==> src/rtl/ann_frame_streamer_if.sv <==
// Bundles the frame-streamer handshake signals: byte write port, 4-phase pixel
// handshake to the ANN engine, SNN start/done and status.
interface ann_frame_streamer_if #(
  parameter int DATA_W   = 8,
  parameter int C1_IN_CH = 4
);
  logic                         i_wr_valid;
  logic [DATA_W-1:0]            i_wr_data;
  logic                         o_wr_ready;
  logic                         o_data_req;
  logic [C1_IN_CH*DATA_W-1:0]   o_data_flat;
  logic                         i_data_ack;
  logic                         o_accelerator_start;
  logic                         i_accelerator_done;
  logic                         o_frame_done;
  logic                         o_busy;

  modport master (
    output i_wr_valid, i_wr_data, i_data_ack, i_accelerator_done,
    input  o_wr_ready, o_data_req, o_data_flat, o_accelerator_start,
           o_frame_done, o_busy
  );

  modport slave (
    input  i_wr_valid, i_wr_data, i_data_ack, i_accelerator_done,
    output o_wr_ready, o_data_req, o_data_flat, o_accelerator_start,
           o_frame_done, o_busy
  );
endinterface

==> src/rtl/ann_frame_streamer.sv <==
// Frame buffer for the ANN->SNN accelerator: captures one frame of bytes, replays
// it pixel by pixel over a 4-phase req/ack handshake, then starts the SNN engine.
//
//  state       | meaning
//  S_LOAD      | accept channel bytes into the frame buffer
//  S_FETCH     | read the current pixel word into the output register
//  S_REQ       | req high, word stable, waiting for ack
//  S_ACK_LO    | req low, waiting for ack to return low
//  S_START     | one-cycle start pulse to the SNN engine
//  S_WAIT_DONE | waiting for SNN completion
module ann_frame_streamer #(
  parameter int DATA_W   = 8,
  parameter int C1_IN_CH = 4,
  parameter int IMG_W    = 9,
  parameter int IMG_H    = 8
) (
  input  logic                  clk,
  input  logic                  rst,
  ann_frame_streamer_if.slave   bus
);

  localparam int NUM_PIX = IMG_W * IMG_H;
  localparam int WORD_W  = C1_IN_CH * DATA_W;
  localparam int PIX_W   = (NUM_PIX > 1) ? $clog2(NUM_PIX) : 1;
  localparam int CH_W    = (C1_IN_CH > 1) ? $clog2(C1_IN_CH) : 1;

  typedef enum logic [2:0] {
    S_LOAD      = 3'd0,
    S_FETCH     = 3'd1,
    S_REQ       = 3'd2,
    S_ACK_LO    = 3'd3,
    S_START     = 3'd4,
    S_WAIT_DONE = 3'd5
  } state_t;

  state_t              state_q;
  logic [PIX_W-1:0]    pix_q;
  logic [CH_W-1:0]     ch_q;
  logic [WORD_W-1:0]   pack_q;
  logic [WORD_W-1:0]   pack_d;
  logic [WORD_W-1:0]   data_q;
  logic                req_q;
  logic                start_q;
  logic                fdone_q;
  logic [WORD_W-1:0]   frame_mem_q [NUM_PIX];

  logic wr_fire;
  logic last_ch;
  logic last_pix;

  assign wr_fire  = bus.i_wr_valid && (state_q == S_LOAD);
  assign last_ch  = (ch_q == CH_W'(C1_IN_CH - 1));
  assign last_pix = (pix_q == PIX_W'(NUM_PIX - 1));

  // The incoming byte is merged here so the last channel lands in the same write.
  always_comb begin
    pack_d = pack_q;
    pack_d[int'(ch_q)*DATA_W +: DATA_W] = bus.i_wr_data;
  end

  always_ff @(posedge clk) begin
    if (wr_fire && last_ch) begin
      frame_mem_q[pix_q] <= pack_d;
    end
  end

  always_ff @(posedge clk or posedge rst) begin
    if (rst) begin
      state_q <= S_LOAD;
      pix_q   <= '0;
      ch_q    <= '0;
      pack_q  <= '0;
      data_q  <= '0;
      req_q   <= 1'b0;
      start_q <= 1'b0;
      fdone_q <= 1'b0;
    end else begin
      start_q <= 1'b0;
      fdone_q <= 1'b0;
      case (state_q)
        S_LOAD: begin
          if (bus.i_wr_valid) begin
            pack_q <= pack_d;
            if (last_ch) begin
              ch_q <= '0;
              if (last_pix) begin
                pix_q   <= '0;
                state_q <= S_FETCH;
              end else begin
                pix_q <= pix_q + PIX_W'(1);
              end
            end else begin
              ch_q <= ch_q + CH_W'(1);
            end
          end
        end
        S_FETCH: begin
          data_q  <= frame_mem_q[pix_q];
          req_q   <= 1'b1;
          state_q <= S_REQ;
        end
        S_REQ: begin
          if (bus.i_data_ack) begin
            req_q   <= 1'b0;
            state_q <= S_ACK_LO;
          end
        end
        // Holding here until ack is low keeps req from rising over a stale ack.
        S_ACK_LO: begin
          if (!bus.i_data_ack) begin
            if (last_pix) begin
              start_q <= 1'b1;
              state_q <= S_START;
            end else begin
              pix_q   <= pix_q + PIX_W'(1);
              state_q <= S_FETCH;
            end
          end
        end
        S_START: begin
          state_q <= S_WAIT_DONE;
        end
        S_WAIT_DONE: begin
          if (bus.i_accelerator_done) begin
            fdone_q <= 1'b1;
            pix_q   <= '0;
            ch_q    <= '0;
            state_q <= S_LOAD;
          end
        end
        default: begin
          req_q   <= 1'b0;
          state_q <= S_LOAD;
        end
      endcase
    end
  end

  assign bus.o_wr_ready          = (state_q == S_LOAD);
  assign bus.o_busy              = (state_q != S_LOAD);
  assign bus.o_data_req          = req_q;
  assign bus.o_data_flat         = data_q;
  assign bus.o_accelerator_start = start_q;
  assign bus.o_frame_done        = fdone_q;

endmodule

==> src/flat_wrapper.sv <==
// flat-port wrapper written by rule: the top's interface ports become plain ports
module ann_frame_streamer_flat 
#(
  parameter int DATA_W   = 8,
  parameter int C1_IN_CH = 4,
  parameter int IMG_W    = 9,
  parameter int IMG_H    = 8
)
  (clk, rst, bus_i_wr_valid, bus_i_wr_data, bus_i_data_ack, bus_i_accelerator_done, bus_o_wr_ready, bus_o_data_req, bus_o_data_flat, bus_o_accelerator_start, bus_o_frame_done, bus_o_busy);
  ann_frame_streamer_if #(.DATA_W(DATA_W), .C1_IN_CH(C1_IN_CH)) bus_i ();
  input  logic clk;
  input  logic rst;
  input wire logic [$bits(bus_i.i_wr_valid)-1:0] bus_i_wr_valid;
  input wire logic [$bits(bus_i.i_wr_data)-1:0] bus_i_wr_data;
  input wire logic [$bits(bus_i.i_data_ack)-1:0] bus_i_data_ack;
  input wire logic [$bits(bus_i.i_accelerator_done)-1:0] bus_i_accelerator_done;
  output wire logic [$bits(bus_i.o_wr_ready)-1:0] bus_o_wr_ready;
  output wire logic [$bits(bus_i.o_data_req)-1:0] bus_o_data_req;
  output wire logic [$bits(bus_i.o_data_flat)-1:0] bus_o_data_flat;
  output wire logic [$bits(bus_i.o_accelerator_start)-1:0] bus_o_accelerator_start;
  output wire logic [$bits(bus_i.o_frame_done)-1:0] bus_o_frame_done;
  output wire logic [$bits(bus_i.o_busy)-1:0] bus_o_busy;
  assign bus_i.i_wr_valid = bus_i_wr_valid;
  assign bus_i.i_wr_data = bus_i_wr_data;
  assign bus_i.i_data_ack = bus_i_data_ack;
  assign bus_i.i_accelerator_done = bus_i_accelerator_done;
  assign bus_o_wr_ready = bus_i.o_wr_ready;
  assign bus_o_data_req = bus_i.o_data_req;
  assign bus_o_data_flat = bus_i.o_data_flat;
  assign bus_o_accelerator_start = bus_i.o_accelerator_start;
  assign bus_o_frame_done = bus_i.o_frame_done;
  assign bus_o_busy = bus_i.o_busy;
  ann_frame_streamer #(.DATA_W(DATA_W), .C1_IN_CH(C1_IN_CH), .IMG_W(IMG_W), .IMG_H(IMG_H)) u_core (.clk(clk), .rst(rst), .bus(bus_i));
endmodule
==> config.mk <==
export PLATFORM = asap7
export DESIGN_NAME = ann_frame_streamer_flat
export DESIGN_NICKNAME = d
export VERILOG_FILES = /design/src/rtl/ann_frame_streamer_if.sv /design/src/rtl/ann_frame_streamer.sv /design/src/flat_wrapper.sv
export SDC_FILE = /design/constraint.sdc
export NUM_CORES = 2
export LEC_CHECK = 0
export BUFFER_PORTS_ARGS = -buffer_cell BUFx2_ASAP7_75t_R
export CORE_MARGIN = 1
export CORE_UTILIZATION = 45
export CORNER = BC
export CTS_BUF_LIST = BUFx4_ASAP7_75t_R BUFx8_ASAP7_75t_R BUFx16f_ASAP7_75t_R
export DETAILED_ROUTE_END_ITERATION = 10
export MAX_ROUTING_LAYER = M5
export SLEW_MARGIN = 30
export SYNTH_ARGS = -nofsm -noshare
export SYNTH_HDL_FRONTEND = slang
export SYNTH_SLANG_ARGS = --single-unit
==> constraint.sdc <==
# times in ps, capacitances in fF
create_clock -name clk -period 330 [get_ports clk]
set_input_delay 33 -clock clk [delete_from_list [all_inputs] [get_ports clk]]
set_output_delay 33 -clock clk [all_outputs]
set_load 5 [all_outputs]
# Yosys cells after proc, flatten, opt, wreduce, memory -nomap -nowiden
# Memory sizes are Yosys's and may differ from the RTL's. A register that Yosys moved wholly into a read port is not among the register bits.
# Index checks and enable logic that the tools add are counted.
dict set report totals {
  reg_bits 47
  latchBits 0
  ramBits 2304
  rom_bits 0
  inputBits 13
  out_inout_bits 37
  elab_cells 69
  memories 1
}
dict set report op_classes {
  n_addsub 3
  multipliers 0
  div_mod_pow 0
  magnitude_cmp 0
  eq_ne 14
  shifts 2
  mux 29
  bitwise_logic 1
  reduce_logical 12
}
# name depth word_bits rd rd_clocked_by_memory_dff wr line
set mem_list {}
lappend mem_list {u_core.frame_mem_q 72 32 1 1 1 ann_frame_streamer.sv:45} ;# logic [WORD_W-1:0] frame_mem_q [NUM_PIX];
# op count
set ops {}
lappend ops {{2-to-1 mux 7 bit} 6}
lappend ops {{negator 5 -> 33 bit} 1}
lappend ops {{variable shift 8 x 33 -> 32 bit, first input constant} 1}
lappend ops {{variable part select 8 x 33 -> 32 bit} 1}
lappend ops {{bitwise mux 32 bit} 1}
lappend ops {{2-to-1 mux 3 bit} 7}
lappend ops {{one-hot mux 7 bit (3 select lines)} 1}
lappend ops {{one-hot mux 3 bit (6 select lines)} 1}
lappend ops {{AND reduction 6 bit} 2}
lappend ops {{inequality test 2 bit, second input constant} 5}
lappend ops {{2-to-1 mux 1 bit} 8}
lappend ops {{adder 7 x 1 -> 7 bit, second input constant} 1}
lappend ops {{== test 7 bit, second input constant} 1}
lappend ops {{== test 3 x 2 -> 1 bit, second input constant} 2}
lappend ops {{== test 3 bit, second input constant} 2}
lappend ops {{2-to-1 mux 2 bit} 3}
lappend ops {{nonzero test 3 bit} 2}
lappend ops {{inequality test 2 x 1 -> 1 bit, second input constant} 2}
lappend ops {{one-hot mux 2 bit (2 select lines)} 1}
lappend ops {{AND reduction 2 bit} 2}
lappend ops {{OR reduction 4 bit} 1}
lappend ops {{== test 3 x 1 -> 1 bit, second input constant} 1}
lappend ops {{zero test 3 bit} 1}
lappend ops {{one-hot mux 1 bit (3 select lines)} 1}
lappend ops {{other kinds (6)} 7}

# Depth between registers and ports, before layout
dict set report logic_depth {
  ltp_word 5
  mapped_depth 11
  ltp_nobuf 7
}

# Worst setup path before layout
# Ideal clock, no wire load.
dict set report synth_path {
  path_type {register to register}
  startpoint {register u_core.state_q[1]}
  endpoint {memory u_core.frame_mem_q[47][21] (netlist name)}
  setup_time_ps 15.1
  arrival_time_ps 233.5
  required_ps 314.9
  slack_ps 81.4
  path_stages_with_launch 12
  n_path_buf 4
  period_less_slack_ps 248.6
  cell_sequence {DFFASRHQNx1 > BUFx6f > NAND3x2 > INVx3 > AND3x4 > AND3x1 > BUFx3 > BUFx6f > NAND2x2 > BUFx3 > NAND2x1 > OA21x2}
}
dict set report synth_between {
  elab_chain_len 5
}
# item line
set synth_rtl {}
lappend synth_rtl {{start, declared} ann_frame_streamer.sv:36} ;# state_t state_q;
lappend synth_rtl {{start signal, assigned} ann_frame_streamer.sv:69} ;# state_q <= S_LOAD;
lappend synth_rtl {{start signal, assigned} ann_frame_streamer.sv:88} ;# state_q <= S_FETCH;
lappend synth_rtl {{start signal, assigned} ann_frame_streamer.sv:100} ;# state_q <= S_REQ;
lappend synth_rtl {{zero test 3 bit} n/a}
lappend synth_rtl {{named net bus_o_wr_ready} flat_wrapper.sv:17} ;# output wire logic [$bits(bus_i.o_wr_ready)-1:0] bus_o_wr_ready;
lappend synth_rtl {{logical AND 1 bit} ann_frame_streamer.sv:51} ;# assign wr_fire = bus.i_wr_valid && (state_q == S_LOAD);
lappend synth_rtl {{logical AND 1 bit} ann_frame_streamer.sv:62} ;# if (wr_fire && last_ch) begin
lappend synth_rtl {{2-to-1 mux 1 bit} ann_frame_streamer.sv:62}
lappend synth_rtl {{2-to-1 mux 1 bit (not written as such)} ann_frame_streamer.sv:63} ;# frame_mem_q[pix_q] <= pack_d;
lappend synth_rtl {{end, declared} ann_frame_streamer.sv:45}
# The timed path passes the listed nets, and every way through them passes these cells.

==> impl_metrics.py <==
metrics = {
    "sta": {
        "rsz0062_at_grt": "yes",
        "setup_violations": 27,
        "layout_setup_ws_ps": -54.6,
        "slew_violations": 0,
        "hold_viol_final": 0,
        "slew_headroom_pct": 18.0,
        "worst_hold_slack_ps": 19.7,
        "fin_setup_tns_ps": -478,
        "tightest_slew_ps": 262,
        "timing.fmax_mhz": 2600,
        "skew_ps": 16.9,
        "finalCritPeriodShare_pct": 117,
        "fin_crit_ps": 385,
    },
    "layout": {
        "drive_gt1_share_pct": 40.3,
        "final_nets": 12122,
        "finalNonFillerCells": 12877,
        "final_cell_mix": "NAND2x1, OA21x2, DFFHQNx1",
        "final_common_cell": "NAND2x1",
        "syn_to_final_growth_pct": 3.80,
        "fillerInstances": 17338,
        "antenna-diode-count": 0,
    },
    "critical_path": {
        "crit_type": "reg2reg",
        "r2r_setup_slack_ps": -55,
        "reg2reg_depth": 10,
        "arrival_ps": 464,
        "cp.required_ps": 410,
        "crit_path_start_kind": "flip-flop",
        "r2r_start": "u_core.pix_q[0]$_DFFE_PP0P_",
        "crit_fanout": 67,
        "r2r-end": "u_core.bus.o_data_flat[17]$_DFFE_PP0P_",
        "end_kind": "flip-flop",
    },
    "synthesis": {
        "async_reset_ff_share_pct": 3.32,
        "ys_ff_latch": 2383,
        "ys_seq_area_share_pct": 43.0,
        "syn_avg_cell_area_um2": 0.132,
        "syn_area_um2": 1630,
        "synth-warning-count": 1,
        "synth.distinct_cells": 41,
        "synth-main-ff-cell": "DFFHQNx1",
        "synthCells": 12374,
    },
    "drt": {
        "drt_iter0_drc": 2261,
        "dr.pass1.iters": 6,
        "num_vias": 114053,
        "routed_wl_um": 46500,
        "final_antenna_net_count": 0,
        "wl_per_cell_um": 3.61,
        "via_per_inst": 8.86,
        "route.detailed.drc": 0,
    },
    "cts": {
        "htree_num_levels": 3,
        "clockRootBuffer": "BUFx16f",
        "clkTransAtPathRegs_ps": 16,
        "numCtsBuffers": 125,
        "clk_latency_ps": 101,
        "tritoncts": "done",
        "cts_sinks": 2383,
        "cts_max_path_buffers": 4,
    },
    "run_status": {
        "status": "complete, but fails checks",
        "violations": "negative setup slack",
    },
    "run": {
        "drv_cap": 0,
    },
    "pwr": {
        "power_density_nw_per_um2": 23300,
        "peakVddDrop_mv": 12.8,
        "pwr-share-clk_pct": 20.7,
        "power_frac_seq_pct": 31.2,
        "power.switching_uw": 16100,
        "p_int_uw": 23400,
        "combPwrFrac_pct": 48.1,
        "p_sw_share_pct": 40.8,
        "leakagePower_uw": 1.17,
    },
    "floorplanning": {
        "die-area_um2": 3880,
        "fp-row-count": 222,
        "initial_utilization_pct": 45.3,
        "io_pins": 50,
        "fp.dieH_um": 62.3,
        "die_w_um": 62.3,
        "core-area_um2": 3610,
    },
    "global_route": {
        "grt_pass1_vias": 95942,
        "grt_max_degree": 83,
        "track_usage_pct": 17.9,
        "grt.overflow.total": 0,
        "grt_pass1_wl_um": 64600,
    },
    "placed_design": {
        "place.gp.congestion": 0.670,
        "hpwl_um": 30600,
        "placed_cells": 12581,
        "port_buffers": 49,
    },
    "min_path": {
        "hold_class": "in2reg",
        "min_from": "bus_i_wr_data[4]",
        "hold-path-endpoint": "u_core.frame_mem_q[37][4]$_DFFE_PP_",
        "hold_depth": 5,
    },
}
[worst max-delay path, cell delays in order (launching register included)]
cell	delay, ps
DFFASRHQNx1	44
BUFx3	17
BUFx6f	14
BUFx3	22
BUFx6f	22
NAND2x1	40
OA211x2	25
OR3x1	13
AND3x1	26
OA31x2	31
OA31x2	23
[what timing repair did]
action | in CTS | in global routing
gates resized for setup | 0 | 78
hold endpoints to repair | 306 | 0
hold buffers | 34 | 0
setup buffers | 0 | 23
setup endpoints to repair | 0 | 23
[cells by family after synthesis]
| logic type | count (synthesis) | synth area share [%] |
|---|---|---|
| other | 1 | 0.00268 |
| AO/OA/AOI/OAI | 4452 | 29.2 |
| buffers and inverters | 1821 | 7.77 |
| AND/OR/NAND/NOR | 3714 | 20.0 |
| flip-flops | 2383 | 43.0 |
| XOR/XNOR | 3 | 0.0294 |
[flip-flops by register name (all words and copies together), names as in the netlist]
register and count:
u_core.bus.o_data_flat 32, u_core.state_q 3, u_core.bus.o_accelerator_start 1, u_core.pix_q 7
u_core.ch_q 2, u_core.bus.o_frame_done 1, u_core.frame_mem_q 2304, u_core.bus.o_data_req 1
u_core.pack_q 32
[routing by layer]
layer	GRT usage [%]	wire length, µm
M2	33.3	18100
M3	27.0	21600
M4	4.95	5840
M5	1.81	940
M6	-	0
M7	-	0
[worst max-delay path by stage]
stage,slack (ps),start,end,cells after the start
finish,-55,u_core.pix_q[0]$_DFFE_PP0P_,u_core.bus.o_data_flat[17]$_DFFE_PP0P_,10
global route,-38,u_core.pix_q[0]$_DFFE_PP0P_,u_core.bus.o_data_flat[17]$_DFFE_PP0P_,10
CTS,0.9,u_core.pix_q[0]$_DFFE_PP0P_,u_core.bus.o_data_flat[0]$_DFFE_PP0P_,8
detailed placement,14,u_core.pix_q[0]$_DFFE_PP0P_,u_core.bus.o_data_flat[30]$_DFFE_PP0P_,9
global placement,12,u_core.pix_q[0]$_DFFE_PP0P_,u_core.bus.o_data_flat[6]$_DFFE_PP0P_,9
floorplan,81,u_core.state_q[1]$_DFFE_PP0P_,u_core.frame_mem_q[47][21]$_DFFE_PP_,11
[per-stage QoR]
stage | worst slack [ps] | utilization (%) | power [µW] | area, µm²
detailed placement | 13.8 | 45.3 | 31000 | 1630
finish | -54.6 | 47.0 | 39500 | 1700
CTS | 0.899 | 46.8 | 39000 | 1690
global placement | 12.1 | 45.2 | 31000 | 1630
floorplan | 81.4 | - | 26600 | 1640
global route | -38.1 | 47.0 | 40300 | 1700
[cell usage after synthesis (56+ instances only)]
cell type	number	area share, %
AO21x1	921	4.9
OA31x2	82	1.1
NAND2x1	2705	14
OAI21x1	93	0.66
AO33x2	69	0.62
OR3x1	220	1.2
AOI22x1	237	2.1
OA21x2	2395	15
BUFx3	209	1.1
AND3x1	56	0.30
AND2x2	620	3.3
DFFHQNx1	2304	41
BUFx6f	82	0.73
BUFx2	936	4.2
DFFASRHQNx1	79	1.8
INVx1	569	1.5
OA211x2	591	4.2
[power groups by stage]
| stage | Combinational, µW | Clock (µW) | Sequential, µW |
|---|---|---|---|
| 3_5_place_dp | 18400 | 0 | 12700 |
| 3_3_place_gp | 18400 | 0 | 12700 |
| 2_1_floorplan | 14100 | 0 | 12500 |
| 4_1_cts | 18400 | 8200 | 12300 |
| 5_1_grt | 19500 | 8500 | 12300 |
| 6_report | 19000 | 8190 | 12300 |
[layout make-up]
type	instances	area (µm²)	area share, %
Clock buffer	169	47.9	2.83
Tap cell	668	19.5	1.15
Timing Repair Buffer	779	85.6	5.05
Clock inverter	58	4.17	0.246
Multi-Input combinational cell	8169	808	47.7
Inverter	572	25.3	1.49
Tie cell	79	3.46	0.204
Sequential cell	2383	702	41.4
(Power assumes the default switching activity.)
